==> config.mk <==
export PLATFORM = ihp-sg13g2
export DESIGN_NAME = pipe_stall_ctrl
export DESIGN_NICKNAME = d
export VERILOG_FILES = /design/src/rtl/pipe_stall_ctrl.sv
export SDC_FILE = /design/constraint.sdc
export NUM_CORES = 1
export LEC_CHECK = 0
export ABC_AREA = 0
export BUFFER_PORTS_ARGS = -buffer_cell sg13g2_buf_2
export CAP_MARGIN = 20
export CELL_PAD_IN_SITES_DETAIL_PLACEMENT = 2
export CELL_PAD_IN_SITES_GLOBAL_PLACEMENT = 2
export CORE_AREA = 35 35 152 155
export CTS_BUF_LIST = sg13g2_buf_8
export DETAILED_ROUTE_END_ITERATION = 10
export DIE_AREA = 0 0 187 190
export PLACE_DENSITY_LB_ADDON = 0.1
export SYNTH_ARGS = -nofsm -noshare
export SYNTH_HDL_FRONTEND = slang
export SYNTH_SLANG_ARGS = --single-unit
==> constraint.sdc <==
create_clock -name clk -period 1.81 [get_ports clk]
set_clock_uncertainty 0.05 [all_clocks]
set_input_delay 0.0905 -clock clk [delete_from_list [all_inputs] [get_ports clk]]
set_output_delay 0.0905 -clock clk [all_outputs]
set_load 0.1 [all_outputs]
==> src/rtl/pipe_stall_ctrl.sv <==
// Front-end stall controller: owns the IF/ID register and turns hazard stalls, taken branches
// and HLT decode into PC write enable, IF/ID hold/flush and ID/EX bubble; keeps stall statistics.
module pipe_stall_ctrl #(
    parameter int unsigned          INSTR_W   = 16,
    parameter int unsigned          PC_W      = 16,
    parameter int unsigned          CNT_W     = 16,
    parameter int unsigned          MAX_STALL = 2,
    parameter logic [INSTR_W-1:0]   NOP_INSTR = '0,
    parameter logic [3:0]           HLT_OP    = 4'hF
) (
    input  logic               clk,
    input  logic               rst,
    input  logic               NoOp,
    input  logic               BranchTaken,
    input  logic [INSTR_W-1:0] FetchInstr,
    input  logic [PC_W-1:0]    FetchPC2,
    output logic               PCWrite,
    output logic [INSTR_W-1:0] IFIDinstr,
    output logic [PC_W-1:0]    IFIDpc2,
    output logic               IFIDvalid,
    output logic               IDEXBubble,
    output logic               Halted,
    output logic [CNT_W-1:0]   StallCount,
    output logic               StallErr
);

    // Run-length counter only needs to reach MAX_STALL+1 before it saturates.
    localparam int unsigned       RunW     = $clog2(MAX_STALL + 2);
    localparam logic [RunW-1:0]   RunMax   = RunW'(MAX_STALL + 1);
    localparam logic [RunW-1:0]   RunLimit = RunW'(MAX_STALL);
    localparam logic [CNT_W-1:0]  CntOne   = CNT_W'(1);
    localparam logic [RunW-1:0]   RunOne   = RunW'(1);

    typedef enum logic [0:0] {StRun, StHalted} stateT;

    stateT              stateQ, stateD;
    logic [INSTR_W-1:0] ifidInstrQ, ifidInstrD;
    logic [PC_W-1:0]    ifidPc2Q, ifidPc2D;
    logic               ifidValidQ, ifidValidD;
    logic [CNT_W-1:0]   stallCountQ, stallCountD;
    logic [RunW-1:0]    runLenQ, runLenD;
    logic               stallErrQ, stallErrD;
    logic               isHlt;

    // An invalid slot never decodes as HLT, even if the NOP encoding shares the opcode.
    assign isHlt = ifidValidQ && (ifidInstrQ[INSTR_W-1 -: 4] == HLT_OP);

    always_ff @(posedge clk) begin
        if (rst) begin
            stateQ      <= StRun;
            ifidInstrQ  <= NOP_INSTR;
            ifidPc2Q    <= '0;
            ifidValidQ  <= 1'b0;
            stallCountQ <= '0;
            runLenQ     <= '0;
            stallErrQ   <= 1'b0;
        end else begin
            stateQ      <= stateD;
            ifidInstrQ  <= ifidInstrD;
            ifidPc2Q    <= ifidPc2D;
            ifidValidQ  <= ifidValidD;
            stallCountQ <= stallCountD;
            runLenQ     <= runLenD;
            stallErrQ   <= stallErrD;
        end
    end

    always_comb begin
        stateD      = stateQ;
        ifidInstrD  = ifidInstrQ;
        ifidPc2D    = ifidPc2Q;
        ifidValidD  = ifidValidQ;
        stallCountD = stallCountQ;
        runLenD     = runLenQ;
        stallErrD   = stallErrQ;
        PCWrite     = 1'b0;
        IDEXBubble  = 1'b0;

        case (stateQ)
            StRun: begin
                if (NoOp) begin
                    IDEXBubble = 1'b1;
                    if (stallCountQ != '1) begin
                        stallCountD = stallCountQ + CntOne;
                    end
                    if (runLenQ != RunMax) begin
                        runLenD = runLenQ + RunOne;
                    end
                    // This stall makes the run one longer than the legal maximum.
                    if (runLenQ >= RunLimit) begin
                        stallErrD = 1'b1;
                    end
                end else begin
                    runLenD = '0;
                    if (isHlt) begin
                        ifidInstrD = NOP_INSTR;
                        ifidValidD = 1'b0;
                        stateD     = StHalted;
                    end else if (BranchTaken) begin
                        PCWrite    = 1'b1;
                        ifidInstrD = NOP_INSTR;
                        ifidValidD = 1'b0;
                    end else begin
                        PCWrite    = 1'b1;
                        ifidInstrD = FetchInstr;
                        ifidPc2D   = FetchPC2;
                        ifidValidD = 1'b1;
                    end
                end
            end
            StHalted: begin
                IDEXBubble = 1'b1;
            end
            default: begin
                stateD = StRun;
            end
        endcase
    end

    assign IFIDinstr  = ifidInstrQ;
    assign IFIDpc2    = ifidPc2Q;
    assign IFIDvalid  = ifidValidQ;
    assign Halted     = (stateQ == StHalted);
    assign StallCount = stallCountQ;
    assign StallErr   = stallErrQ;

endmodule

Word level (Yosys, flattened, before mapping). Cells that the tools add are included.

Register bits: 53. Bits of input ports: 36. Logic and storage cells: 38. Output and inout port bits: 53.

Eq/ne operators: 4. Multiplexer cells: 14. Add/subtract/negate cells: 2. Reductions and logical operators: 6. Bitwise gates (word level): 4. Order comparisons: 1.

Operators with widths (number): $mux W16 (2); $add A16 B1 Y16 const B (1); $ne A16 B16 Y1 const B (1); $mux W1 (9); $reduce_and A3 Y1 (2); $eq A4 B4 Y1 const B (1); $mux W2 (2); $not A1 Y1 (4); $reduce_and A2 Y1 (2); $reduce_and A4 Y1 (1); $add A2 B1 Y2 const B (1); $ge A2 B2 Y1 const B (1); $ne A2 B1 Y1 const B (1); $ne A2 B2 Y1 const B (1); $pmux W1 S2 (1); $logic_and A1 B1 Y1 (1).

Depth between registers and ports, before layout. Gate-level depths: netlist of the first run.

Word-level depth: 5. Depth in mapped cells: 6. Gate-level depth less buffers: 4.

Worst setup path before layout of the first run. OpenSTA, ideal clock, no wires.

Kind: reg2reg. From: register stateQ (netlist: Halted). To: register ifidInstrQ[14] (netlist: IFIDinstr[14]). Clock period less this slack: 1.755 ns. Cell stages (with the launch flop): 6. Library setup time: 0.117 ns. Slack: 0.055 ns. Path buffers: 1. Data arrival time: 1.588 ns. Required time: 1.643 ns. Cells stage by stage: dfrbpq_1 -> or2_1 -> nor2b_1 -> buf_1 -> and2_1 -> a21o_1.

Word-level cells in the longest chain between the ends: 2.

Ends and longest elaborated chain: from (decl) (line 36) `stateT stateQ, stateD;`; from (signal assigned) (line 50) `stateQ <= StRun;`; from (signal assigned) (line 58) `stateQ <= stateD;`; $not A1 Y1; $reduce_and A2 Y1 (no source line); to (signal assigned) (line 59) `ifidInstrQ <= ifidInstrD;`; to (decl) (line 37) `logic [INSTR_W-1:0] ifidInstrQ, ifidInstrD;`.

Every way passes these cells. A chain may end at the register's enable or synchronous reset.

Worst setup path after layout of the first run.
From: register stallCountQ[2] (netlist: StallCount[2]). To: register stallCountQ[11] (netlist: StallCount[11]).

Word-level cells in the longest chain between the ends: 2. Elaborated cells between the ends (all ways): 3.

Ends and longest elaborated chain: from (decl) (line 40) `logic [CNT_W-1:0] stallCountQ, stallCountD;`; from (signal assigned) (line 62) `stallCountQ <= stallCountD;`; parallel branches: the longest is 2 deep, another holds $add A16 B1 Y16.

Parallel ways; which one is timed is not known.

==> results of run 1 <==
cells in the final DEF, fill, tap and decap left out, types with 5 or more instances in the layout:
master and n:
nor3_1 9, o21ai_1 8, nor2b_1 9, tiehi 53, nor2_1 7, nand2_1 38, inv_1 8, buf_1 14
dfrbpq_1 53, buf_8 9, buf_2 88, and2_1 17, nand2b_1 5, a21oi_1 29, a21o_1 18
where the power goes:
| group | internal, mW | switching (mW) |
|---|---|---|
| Sequential | 1.63 | 0.0133 |
| Combinational | 0.0617 | 0.191 |
| Clock | 0.371 | 0.288 |
final cells by class:
type | count | area [µm²] | area share (%)
repair buffers | 102 | 900 | 15.5
clock inverters | 3 | 16.3 | 0.281
tie cells | 53 | 385 | 6.61
inverters | 5 | 27.2 | 0.468
clock buffers | 9 | 212 | 3.65
flip-flops and latches | 53 | 2600 | 44.6
multi-input cells | 172 | 1680 | 28.9
flip-flops by register name (all words and copies together), names as in the netlist:
name and count:
StallCount 16, IFIDvalid 1, IFIDpc2 16, StallErr 1, Halted 1, runLenQ 2, IFIDinstr 16
logic make-up after synthesis:
family | Yosys count | synth area share [%]
muxes | 4 | 1.65
other | 1 | 0.165
DFF | 53 | 59.0
buffers and inverters | 17 | 2.68
and+or+nand+nor | 113 | 23.7
AOI/OAI and AO/OA | 55 | 12.8
per-layer routing:
metal   up-vias  global-route usage [%]  routed length [µm]
Metal4        0                       0                   2
Metal1     1133                       -                   -
Metal3        2                    6.84                4990
Metal5        -                       0                   0
Metal2      905                    11.2                6580
worst max path at each step:
stage / start / end / slack (ps) / depth (start not counted)
global route: StallCount[2] / StallCount[3] / 230 / 4
floorplan: Halted / IFIDinstr[14] / 60 / 5
detailed placement: StallCount[2] / StallCount[3] / 400 / 4
global placement: StallCount[11] / StallCount[3] / 460 / 4
CTS: StallCount[2] / StallCount[3] / 380 / 4
finish: StallCount[2] / StallCount[11] / 360 / 4
synth_stat cells (all sizes together), types with 4 or more instances:
| cell | number |
|---|---|
| nand2 | 38 |
| nand3 | 4 |
| a21oi | 29 |
| nand4 | 4 |
| nor2b | 9 |
| nor3 | 9 |
| mux2 | 4 |
| nor4 | 5 |
| nand2b | 5 |
| buf | 12 |
| a21o | 18 |
| dfrbpq | 53 |
| and2 | 17 |
| or3 | 4 |
| nor2 | 8 |
| o21ai | 8 |
| inv | 5 |
worst reg2reg max path: cells and delay by family, from the launching register on:
kind	cells	stage delay, ps
DFF	1	230
muxes	1	230
and+or+nand+nor	3	820
==> summary.md, run 1 <==
| Metric | Value |
|---|---|
| Ports | between 80 and 90 |
| Hold/Removal Path Class | primary input to flip-flop |
| Max clock buf depth | 2 |
| Setup WS pre-CTS | ~400 ps |
| Crit-path leading delay family | simple AND/OR/NAND/NOR gates |
| Hold Buf Count CTS | 0 |
| Post-route minimum period | between 1000 and 1500 ps |
| Pwr Density | around 440 mW/mm² |
| Share of layout cells above drive strength 1 | about a quarter |
| Clk sink count | between 50 and 60 |
| Reg2reg setup slack | ~360 ps |
| Reg2reg end | StallCount[11] |
| Area Growth Syn to Fin | 32.2% |
| Vias in the first global route | approximately 2300 |
| Worst min-delay path startpoint | FetchPC2[10] |
| Clock Root Buffer | buf_8 |
| Syn_area_per_cell | about 18 µm² |
| Cell count after synthesis | ~240 |
| Tap cell count | 0 |
| VDD IR max | 4.33 mV |
| Post-synth top area share | around three fifths |
| Hold Slack | roughly 39 ps |
| CP startpoint kind | flip-flop |
| Critical path's slowest cell | nand4_1 |
| Layout Cells excl Fill | roughly 400 |
| Pins over their fanout limit | 0 |
| Finished Core Util | a little over two fifths |
| Max-capacitance violation count | 0 |
| Fillers | around 950 |
| Largest net degree at the start of global routing | 9 |
| Part of the Yosys area used for sequential elements | 59.0% |
| Initial antenna violation count | 0 |
| Yosys warns | 1 |
| Clock slew at reported path FFs | 30 ps |
| Crit share post-route | between 70% and 80% |
| Drt drc | 0 |
| Die extent in x | between 150 and 200 µm |
| H-tree levels | 3 |
| Rows | 31 |
| Synthesis-stage register bit count | 53 |
| TNS Setup | 0 ps |
| Wire per inst | 29.1 µm |
| Lkg Pwr | ~500 nW |
| Vias | about 2000 |
| Status | complete, no violations |
| Arrival time worst endpoint | roughly 1500 ps |
| Post-place instance area | between 0.005 and 0.006 mm² |
| Slew HR | between 80% and 90% |
| Core Region | about 0.014 mm² |
| Via density | 5.14 |
| Synth area leader | dfrbpq_1 |
| Drt total wl | 11.6 mm |
| Starting Density | between 30% and 40% |
| Worst-Skew Late Latency | around 170 ps |
| Critical path's largest stage delay | 390 ps |
| NumNets Final | 432 |
| Global-route wire length before repair | 17.1 mm |
| Cell Chain, Critical Path | nand4_1 > nor4_1 > mux2_1 > nor2b_1 |
| Max Slew Vio Count | 0 |
| Synth Flop Type | dfrbpq_1 |
| Worst Hold Path EP | IFIDpc2[10] |
| Post-DP HPWL | 9.65 mm |
| RSZ-0062 raised after global routing | no |
| F_max | around 0.69 GHz |
| Worst hold path cell count | 3 |
| I/O Buffers | slightly below 90 |
| R2R depth | 4 |
| Reg-to-Reg Start | StallCount[2] |
| Crit path kind | flip-flop to flip-flop |
| Final GP Congestion | ~0.53 |
| Antenna diodes | 0 |
| Worst EP required | approximately 1800 ps |
| Crit end category | flip-flop |
| Synth top area cells | dfrbpq_1, nand2_1, a21oi_1, a21o_1, and2_1 |
| GR Util All Layers | 4.40% |
| Post-synthesis cell area | approximately 0.0044 mm² |
| 1st-pass router iterations | 4 |
| Postcts setup bufs | 0 |
| Resized cells post-CTS | 0 |
| Post-layout power | around 2.6 mW |
| CP bufs+invs | 0 |
| Final setup viols | 0 |
| CP Max Fanout | 6 |
| Netlist cell types | 26 |
| Gr ovfl total | 0 |
| Design Area, Final | between 0.005 and 0.006 mm² |
| Final WS setup | ~360 ps |
| Die area | between 0.03 and 0.04 mm² |
| Number of CTS-inserted buffers | 9 |
| Final hold vios | 0 |
| Initial drt markers | 81 |
| CTS tree | done |
| Placed cell count | approximately 390 |
| Tightest Pin Transition | approximately 400 ps |
| DIE HEIGHT | around 190 µm |
| Detail Route Antenna Nets | 0 |
(Power assumes the default switching activity.)
==> inputs of run 2 (changes only) <==
--- a/config.mk
+++ b/config.mk
@@ -10,10 +10,10 @@
 export CAP_MARGIN = 20
 export CELL_PAD_IN_SITES_DETAIL_PLACEMENT = 2
 export CELL_PAD_IN_SITES_GLOBAL_PLACEMENT = 2
-export CORE_AREA = 35 35 152 155
+export CORE_AREA = 35 35 158 161
 export CTS_BUF_LIST = sg13g2_buf_8
 export DETAILED_ROUTE_END_ITERATION = 10
-export DIE_AREA = 0 0 187 190
+export DIE_AREA = 0 0 193 196
 export PLACE_DENSITY_LB_ADDON = 0.1
 export SYNTH_ARGS = -nofsm -noshare
 export SYNTH_HDL_FRONTEND = slang
==> constraint.sdc (replaced) <==
create_clock -name clk -period 1.3 [get_ports clk]
set_clock_uncertainty 0.05 [all_clocks]
set_input_delay 0.065 -clock clk [delete_from_list [all_inputs] [get_ports clk]]
set_output_delay 0.065 -clock clk [all_outputs]
set_load 0.1 [all_outputs]
==> run 2 against run 1 <==
Effect of this change:
- first-iteration DRC count decreased by 25%
- largest cell class unchanged
- worst hold slack worse by 30 ps
- utilization is 1.5 points lower
- cell count up 5.5%
- critical path type unchanged
- combinational power increased by 46%
==> summary.md, run 2 (synthesis gave the netlist of run 1 again) <==
| Metric | Value |
|---|---|
| Status | complete, no violations |
| Crit share post-route | slightly above 90% |
| CTS tree | done |
| Pint | about 2.9 mW |
| Crit path kind | flip-flop to flip-flop |
| Part of the power in registers | a little under two thirds |
| Crit-path leading delay family | simple AND/OR/NAND/NOR gates |
| Detail Route Antenna Nets | 0 |
| Fillers | 1012 |
| Via density | 4.87 |
| Max Slew Vio Count | 0 |
| Share of layout cells above drive strength 1 | a little under a third |
| Tap cell count | 0 |
| H-tree levels | 3 |
| Net Sw Power | ~0.7 mW |
| Die area | roughly 0.038 mm² |
| Starting Density | 29.6% |
| Die extent in x | about 190 µm |
| Wire per inst | between 20 and 30 µm |
| Number of CTS-inserted buffers | 9 |
| Clock Root Buffer | buf_8 |
| CP startpoint kind | flip-flop |
| Most common cell after layout, fill and taps aside | buf_2 |
| Worst EP required | 1310 ps |
| Ports | slightly below 90 |
| Antenna diodes | 0 |
| RSZ-0062 raised after global routing | no |
| Post-place instance area | between 0.005 and 0.006 mm² |
| VDD IR max | 7.61 mV |
| Pins over their fanout limit | 0 |
| Sw Ratio | between 10% and 20% |
| Clk pwr share | about a quarter |
| NumNets Final | 450 |
| Global-route wire length before repair | roughly 17 mm |
| Hold/Removal Path Class | primary input to flip-flop |
| Crit end category | flip-flop |
| Resized cells post-CTS | 0 |
| Max clock buf depth | 2 |
| Rows | 32 |
| CP Max Fanout | 6 |
| Clock slew at reported path FFs | ~30 ps |
| Final GP Congestion | just over 0.5 |
| GR Util All Layers | under 10% |
| Critical path's slowest cell | dfrbpq_2 |
| I/O Buffers | between 80 and 90 |
| Drt drc | 0 |
| Max-capacitance violation count | 0 |
| Arrival time worst endpoint | roughly 1200 ps |
| Largest net degree at the start of global routing | 9 |
| 1st-pass router iterations | 3 |
| Initial antenna violation count | 0 |
| Pwr Density | a little under 600 mW/mm² |
| Design Area, Final | about 0.006 mm² |
| Slew HR | 88.1% |
| Area Growth Syn to Fin | 38.5% |
| Finished Core Util | just over 40% |
| Most frequent cells in the layout | buf_2, tiehi, nand2_1 |
| Reg2reg setup slack | a little over 100 ps |
| F_max | approximately 0.84 GHz |
| Vias in the first global route | approximately 2300 |
| Core Region | between 0.01 and 0.015 mm² |
| TNS Setup | 0 ps |
| Vias | 2039 |
| Tightest Pin Transition | roughly 300 ps |
| Combinational cell fraction of total power | slightly above 10% |
| Gr ovfl total | 0 |
| Final hold vios | 0 |
| Drt total wl | between 10 and 15 mm |
| Post-route minimum period | 1200 ps |
| Post-DP HPWL | slightly below 10 mm |
| Worst hold path cell count | 3 |
| Lkg Pwr | ~560 nW |
| DIE HEIGHT | between 150 and 200 µm |
| Final setup viols | 0 |
| Initial drt markers | 61 |
| Cell Chain, Critical Path | nand4_1 > buf_1 > nor4_1 > nor2b_1 > mux2_1 |
| Critical path's largest stage delay | about 210 ps |
| R2R depth | 5 |
| Clk sink count | 53 |
| CP bufs+invs | 1 |
| WP depth | 5 |
| Worst-Skew Late Latency | 180 ps |
==> run 2: cell count changes in the layout (fill, tap and decap cells not counted), sizes merged <==
cell | previous run | this run
buf | 111 | 123
dlygate4sd3 | 0 | 6
inv | 8 | 12
==> run 2: worst paths after layout <==
check                 from             end
max          StallCount[0]  StallCount[10]
min           FetchPC2[12]     IFIDpc2[12]
max reg2reg  StallCount[0]  StallCount[10]
min reg2reg       StallErr        StallErr
==> run 2: per-layer routing <==
metal	up-vias	routed length (µm)	global-route usage, %
Metal2	868	6610	10.5
Metal1	1171	-	-
Metal4	0	0	0
Metal5	-	0	0
Metal3	0	5070	6.59
==> run 2: final cells by class <==
cell class	count	area (µm²)	share of cell area (%)
inverters	5	27.2	0.446
repair buffers	120	1110	18.2
clock buffers	9	212	3.48
multi-input cells	172	1690	27.7
tie cells	53	385	6.31
clock inverters	7	38.1	0.625
flip-flops and latches	53	2640	43.2
==> run 2: repair_timing <==
item,in CTS,in global routing
endpoints found under the setup margin,0,7
hold buffers,4,2
setup buffers,0,2
endpoints found under the hold margin,4,2
==> run 2: through the flow <==
stage	cells	total power, mW	setup slack (ps)	hold WS (ps)
after floorplan	295	2.56	-87.9	121
after global placement	395	2.67	110	188
after detailed placement	395	2.68	90.6	195
after CTS	415	3.66	77.2	0.118
after global routing	419	3.73	3.11	3.33
final	419	3.61	103	9.37
==> run 2: worst reg2reg max path, delay by kind of cell, from the launching register on <==
family / cells / stage delay (ps)
multiplexers: 1 / 180
buffers and inverters: 1 / 140
AND/OR/NAND/NOR: 3 / 500
flip-flops: 1 / 210
==> run 2: power groups by stage <==
stage	combinational, mW	clock (mW)	sequential, mW
floorplan	0.0934	0	2.47
global placement	0.361	0	2.31
detailed placement	0.364	0	2.31
CTS	0.372	0.999	2.29
global route	0.398	1.04	2.29
finish	0.369	0.955	2.29
==> inputs of run 3 (changes only) <==
--- a/config.mk
+++ b/config.mk
@@ -11,9 +11,10 @@
 export CELL_PAD_IN_SITES_DETAIL_PLACEMENT = 2
 export CELL_PAD_IN_SITES_GLOBAL_PLACEMENT = 2
 export CORE_AREA = 35 35 158 161
-export CTS_BUF_LIST = sg13g2_buf_8
+export CTS_BUF_LIST = sg13g2_buf_4
 export DETAILED_ROUTE_END_ITERATION = 10
 export DIE_AREA = 0 0 193 196
+export GPL_ROUTABILITY_DRIVEN = 0
 export PLACE_DENSITY_LB_ADDON = 0.1
 export SYNTH_ARGS = -nofsm -noshare
 export SYNTH_HDL_FRONTEND = slang
==> run 3 against run 2 <==
Effect of this change:
- first-iteration DRC count increased by 48%
- power decreased by 7.0%
- sequential cell count unchanged
- cell area is 6.2% higher
- utilization is 2.6 points higher
- combinational power up 15%
- via count grew 5.3%
- global-route usage rose by 0.19 points
- critical path depth increased by 2
- die area is the same
- critical path type is now primary input to flip-flop
- largest cell class unchanged
==> summary.md, run 3 (synthesis gave the netlist of run 1 again) <==
| Metric | Value |
|---|---|
| Metal3 WL | between 5 and 6 mm |
| Detail Route Antenna Nets | 0 |
| Metal4 WL | 0 µm |
| Rows | 32 |
| Layout Cells excl Fill | 447 |
| Post-DP HPWL | roughly 10 mm |
| Die area | between 0.03 and 0.04 mm² |
| Tap cell count | 0 |
| Gr ovfl total | 0 |
| Placed cell count | about 400 |
| Initial drt markers | 90 |
| F_max | about 0.8 GHz |
| Register Area | ~0.0026 mm² |
| Hold/Removal Path Class | primary input to flip-flop |
| CTS tree | done |
| Die extent in x | roughly 190 µm |
| Clock slew at reported path FFs | 50 ps |
| Largest net degree at the start of global routing | 9 |
| Reg2reg end | StallCount[10] |
| Area Growth Syn to Fin | 47.2% |
| GR Util All Layers | between 4 and 5% |
| Pwr Density | around 520 mW/mm² |
| Post-place instance area | approximately 0.0057 mm² |
| Starting Density | between 20% and 30% |
| Vias in the first global route | around 2500 |
| Wire per inst | ~27 µm |
| R2R depth | 5 |
| Most common cell after layout, fill and taps aside | buf_2 |
| Antenna diodes | 0 |
| Ports | 89 |
| Worst hold path cell count | 5 |
| Drt drc | 0 |
| Worst setup path startpoint | NoOp |
| Crit path kind | primary input to flip-flop |
| Crit share post-route | 94.6% |
| Reg-to-Reg Start | StallCount[0] |
| CP endpoint | IFIDinstr[13] |
| Worst EP required | approximately 1400 ps |
| Via density | roughly 4.8 |
| Clock Root Buffer | buf_4 |
| Fillers | about 990 |
| Multi-input logic area | 0.00169 mm² |
| Lkg Pwr | about 550 nW |
| 1st-pass router iterations | 4 |
| Reg2reg setup slack | roughly 120 ps |
| WL Metal2 | 7.14 mm |
| Worst-Skew Late Latency | 240 ps |
| Tightest Pin Transition | roughly 300 ps |
| Crit end category | flip-flop |
| Initial antenna violation count | 0 |
| Post-route minimum period | roughly 1200 ps |
| Number of CTS-inserted buffers | 9 |
| CP startpoint kind | primary input |
| NumNets Final | between 400 and 500 |
| Core Region | 0.0149 mm² |
| Slew HR | between 80 and 90% |
| Final hold vios | 0 |
| Design Area, Final | ~0.0065 mm² |
| Arrival time worst endpoint | 1300 ps |
| Pins over their fanout limit | 0 |
| Max-capacitance violation count | 0 |
| Final setup viols | 0 |
| VDD IR max | roughly 8.9 mV |
| Hold Slack | about 180 ps |
| Drt total wl | 12.3 mm |
| CP Max Fanout | 8 |
| Most frequent cells in the layout | buf_2, tiehi, nand2_1 |
| Finished Core Util | a little over two fifths |
| Max clock buf depth | 2 |
| RSZ-0062 raised after global routing | yes |
| Max Slew Vio Count | 0 |
| H-tree levels | 3 |
| Clk sink count | 53 |
| I/O Buffers | roughly 90 |
| Global-route wire length before repair | roughly 18 mm |
| Status | complete, no violations |
| Vias | around 2100 |
| DIE HEIGHT | about 200 µm |
| Post-layout power | about 3.4 mW |
| Share of layout cells above drive strength 1 | slightly below 30% |
-- run 3: cell types whose count changed in the layout (fill, tap and decap cells not counted) --
cell,before,now
buf_1,23,21
buf_2,89,91
dlygate4sd3_1,6,34
buf_8,10,1
buf_4,1,10
-- run 3: layout make-up --
class	instances	share of cell area [%]
clock buffer	9	2.02
clock inverter	7	0.588
inverter	5	0.420
multi-input combinational	172	26.1
sequential	53	40.7
tie	53	5.94
timing repair buffer	148	24.3
-- run 3: stage by stage --
stage	setup slack, ps	setup TNS, ps
after floorplan	-87.9	-416
after global placement	110	0
after detailed placement	90.6	0
after CTS	35.1	0
after global routing	-10.1	-20.0
final	70.0	0
-- run 3: worst min path at each step --
stage	startpoint	endpoint	slack, ps
floorplan	FetchPC2[0]	IFIDpc2[0]	120
global placement	FetchPC2[14]	IFIDpc2[14]	190
detailed placement	FetchPC2[15]	IFIDpc2[15]	190
CTS	BranchTaken	IFIDpc2[15]	180
global route	BranchTaken	IFIDpc2[15]	200
finish	BranchTaken	IFIDpc2[15]	180
-- run 3: per-layer routing --
| metal | global-route usage (%) | share of wire (%) |
|---|---|---|
| Metal2 | 11.4 | 58 |
| Metal3 | 6.59 | 42 |
| Metal4 | 0 | 0 |
| Metal5 | 0 | 0 |
-- run 3: critical path: stages --
cell and delay [ps]:
dlygate4sd3_1 370, buf_2 110, or3_1 170, a21o_1 160, nor2_2 90, buf_1 180
a21o_1 150
-- run 3: what timing repair did --
action	CTS	global route
resized for setup	0	2
hold buffers	34	0
endpoints found under the hold margin	33	0
setup endpoints to repair	0	13
setup buffers	0	2
-- run 3: power by group --
part	switching, mW	internal, mW
clock network	0.386	0.273
registers	0.0180	2.26
logic	0.277	0.147
total	0.682	2.68
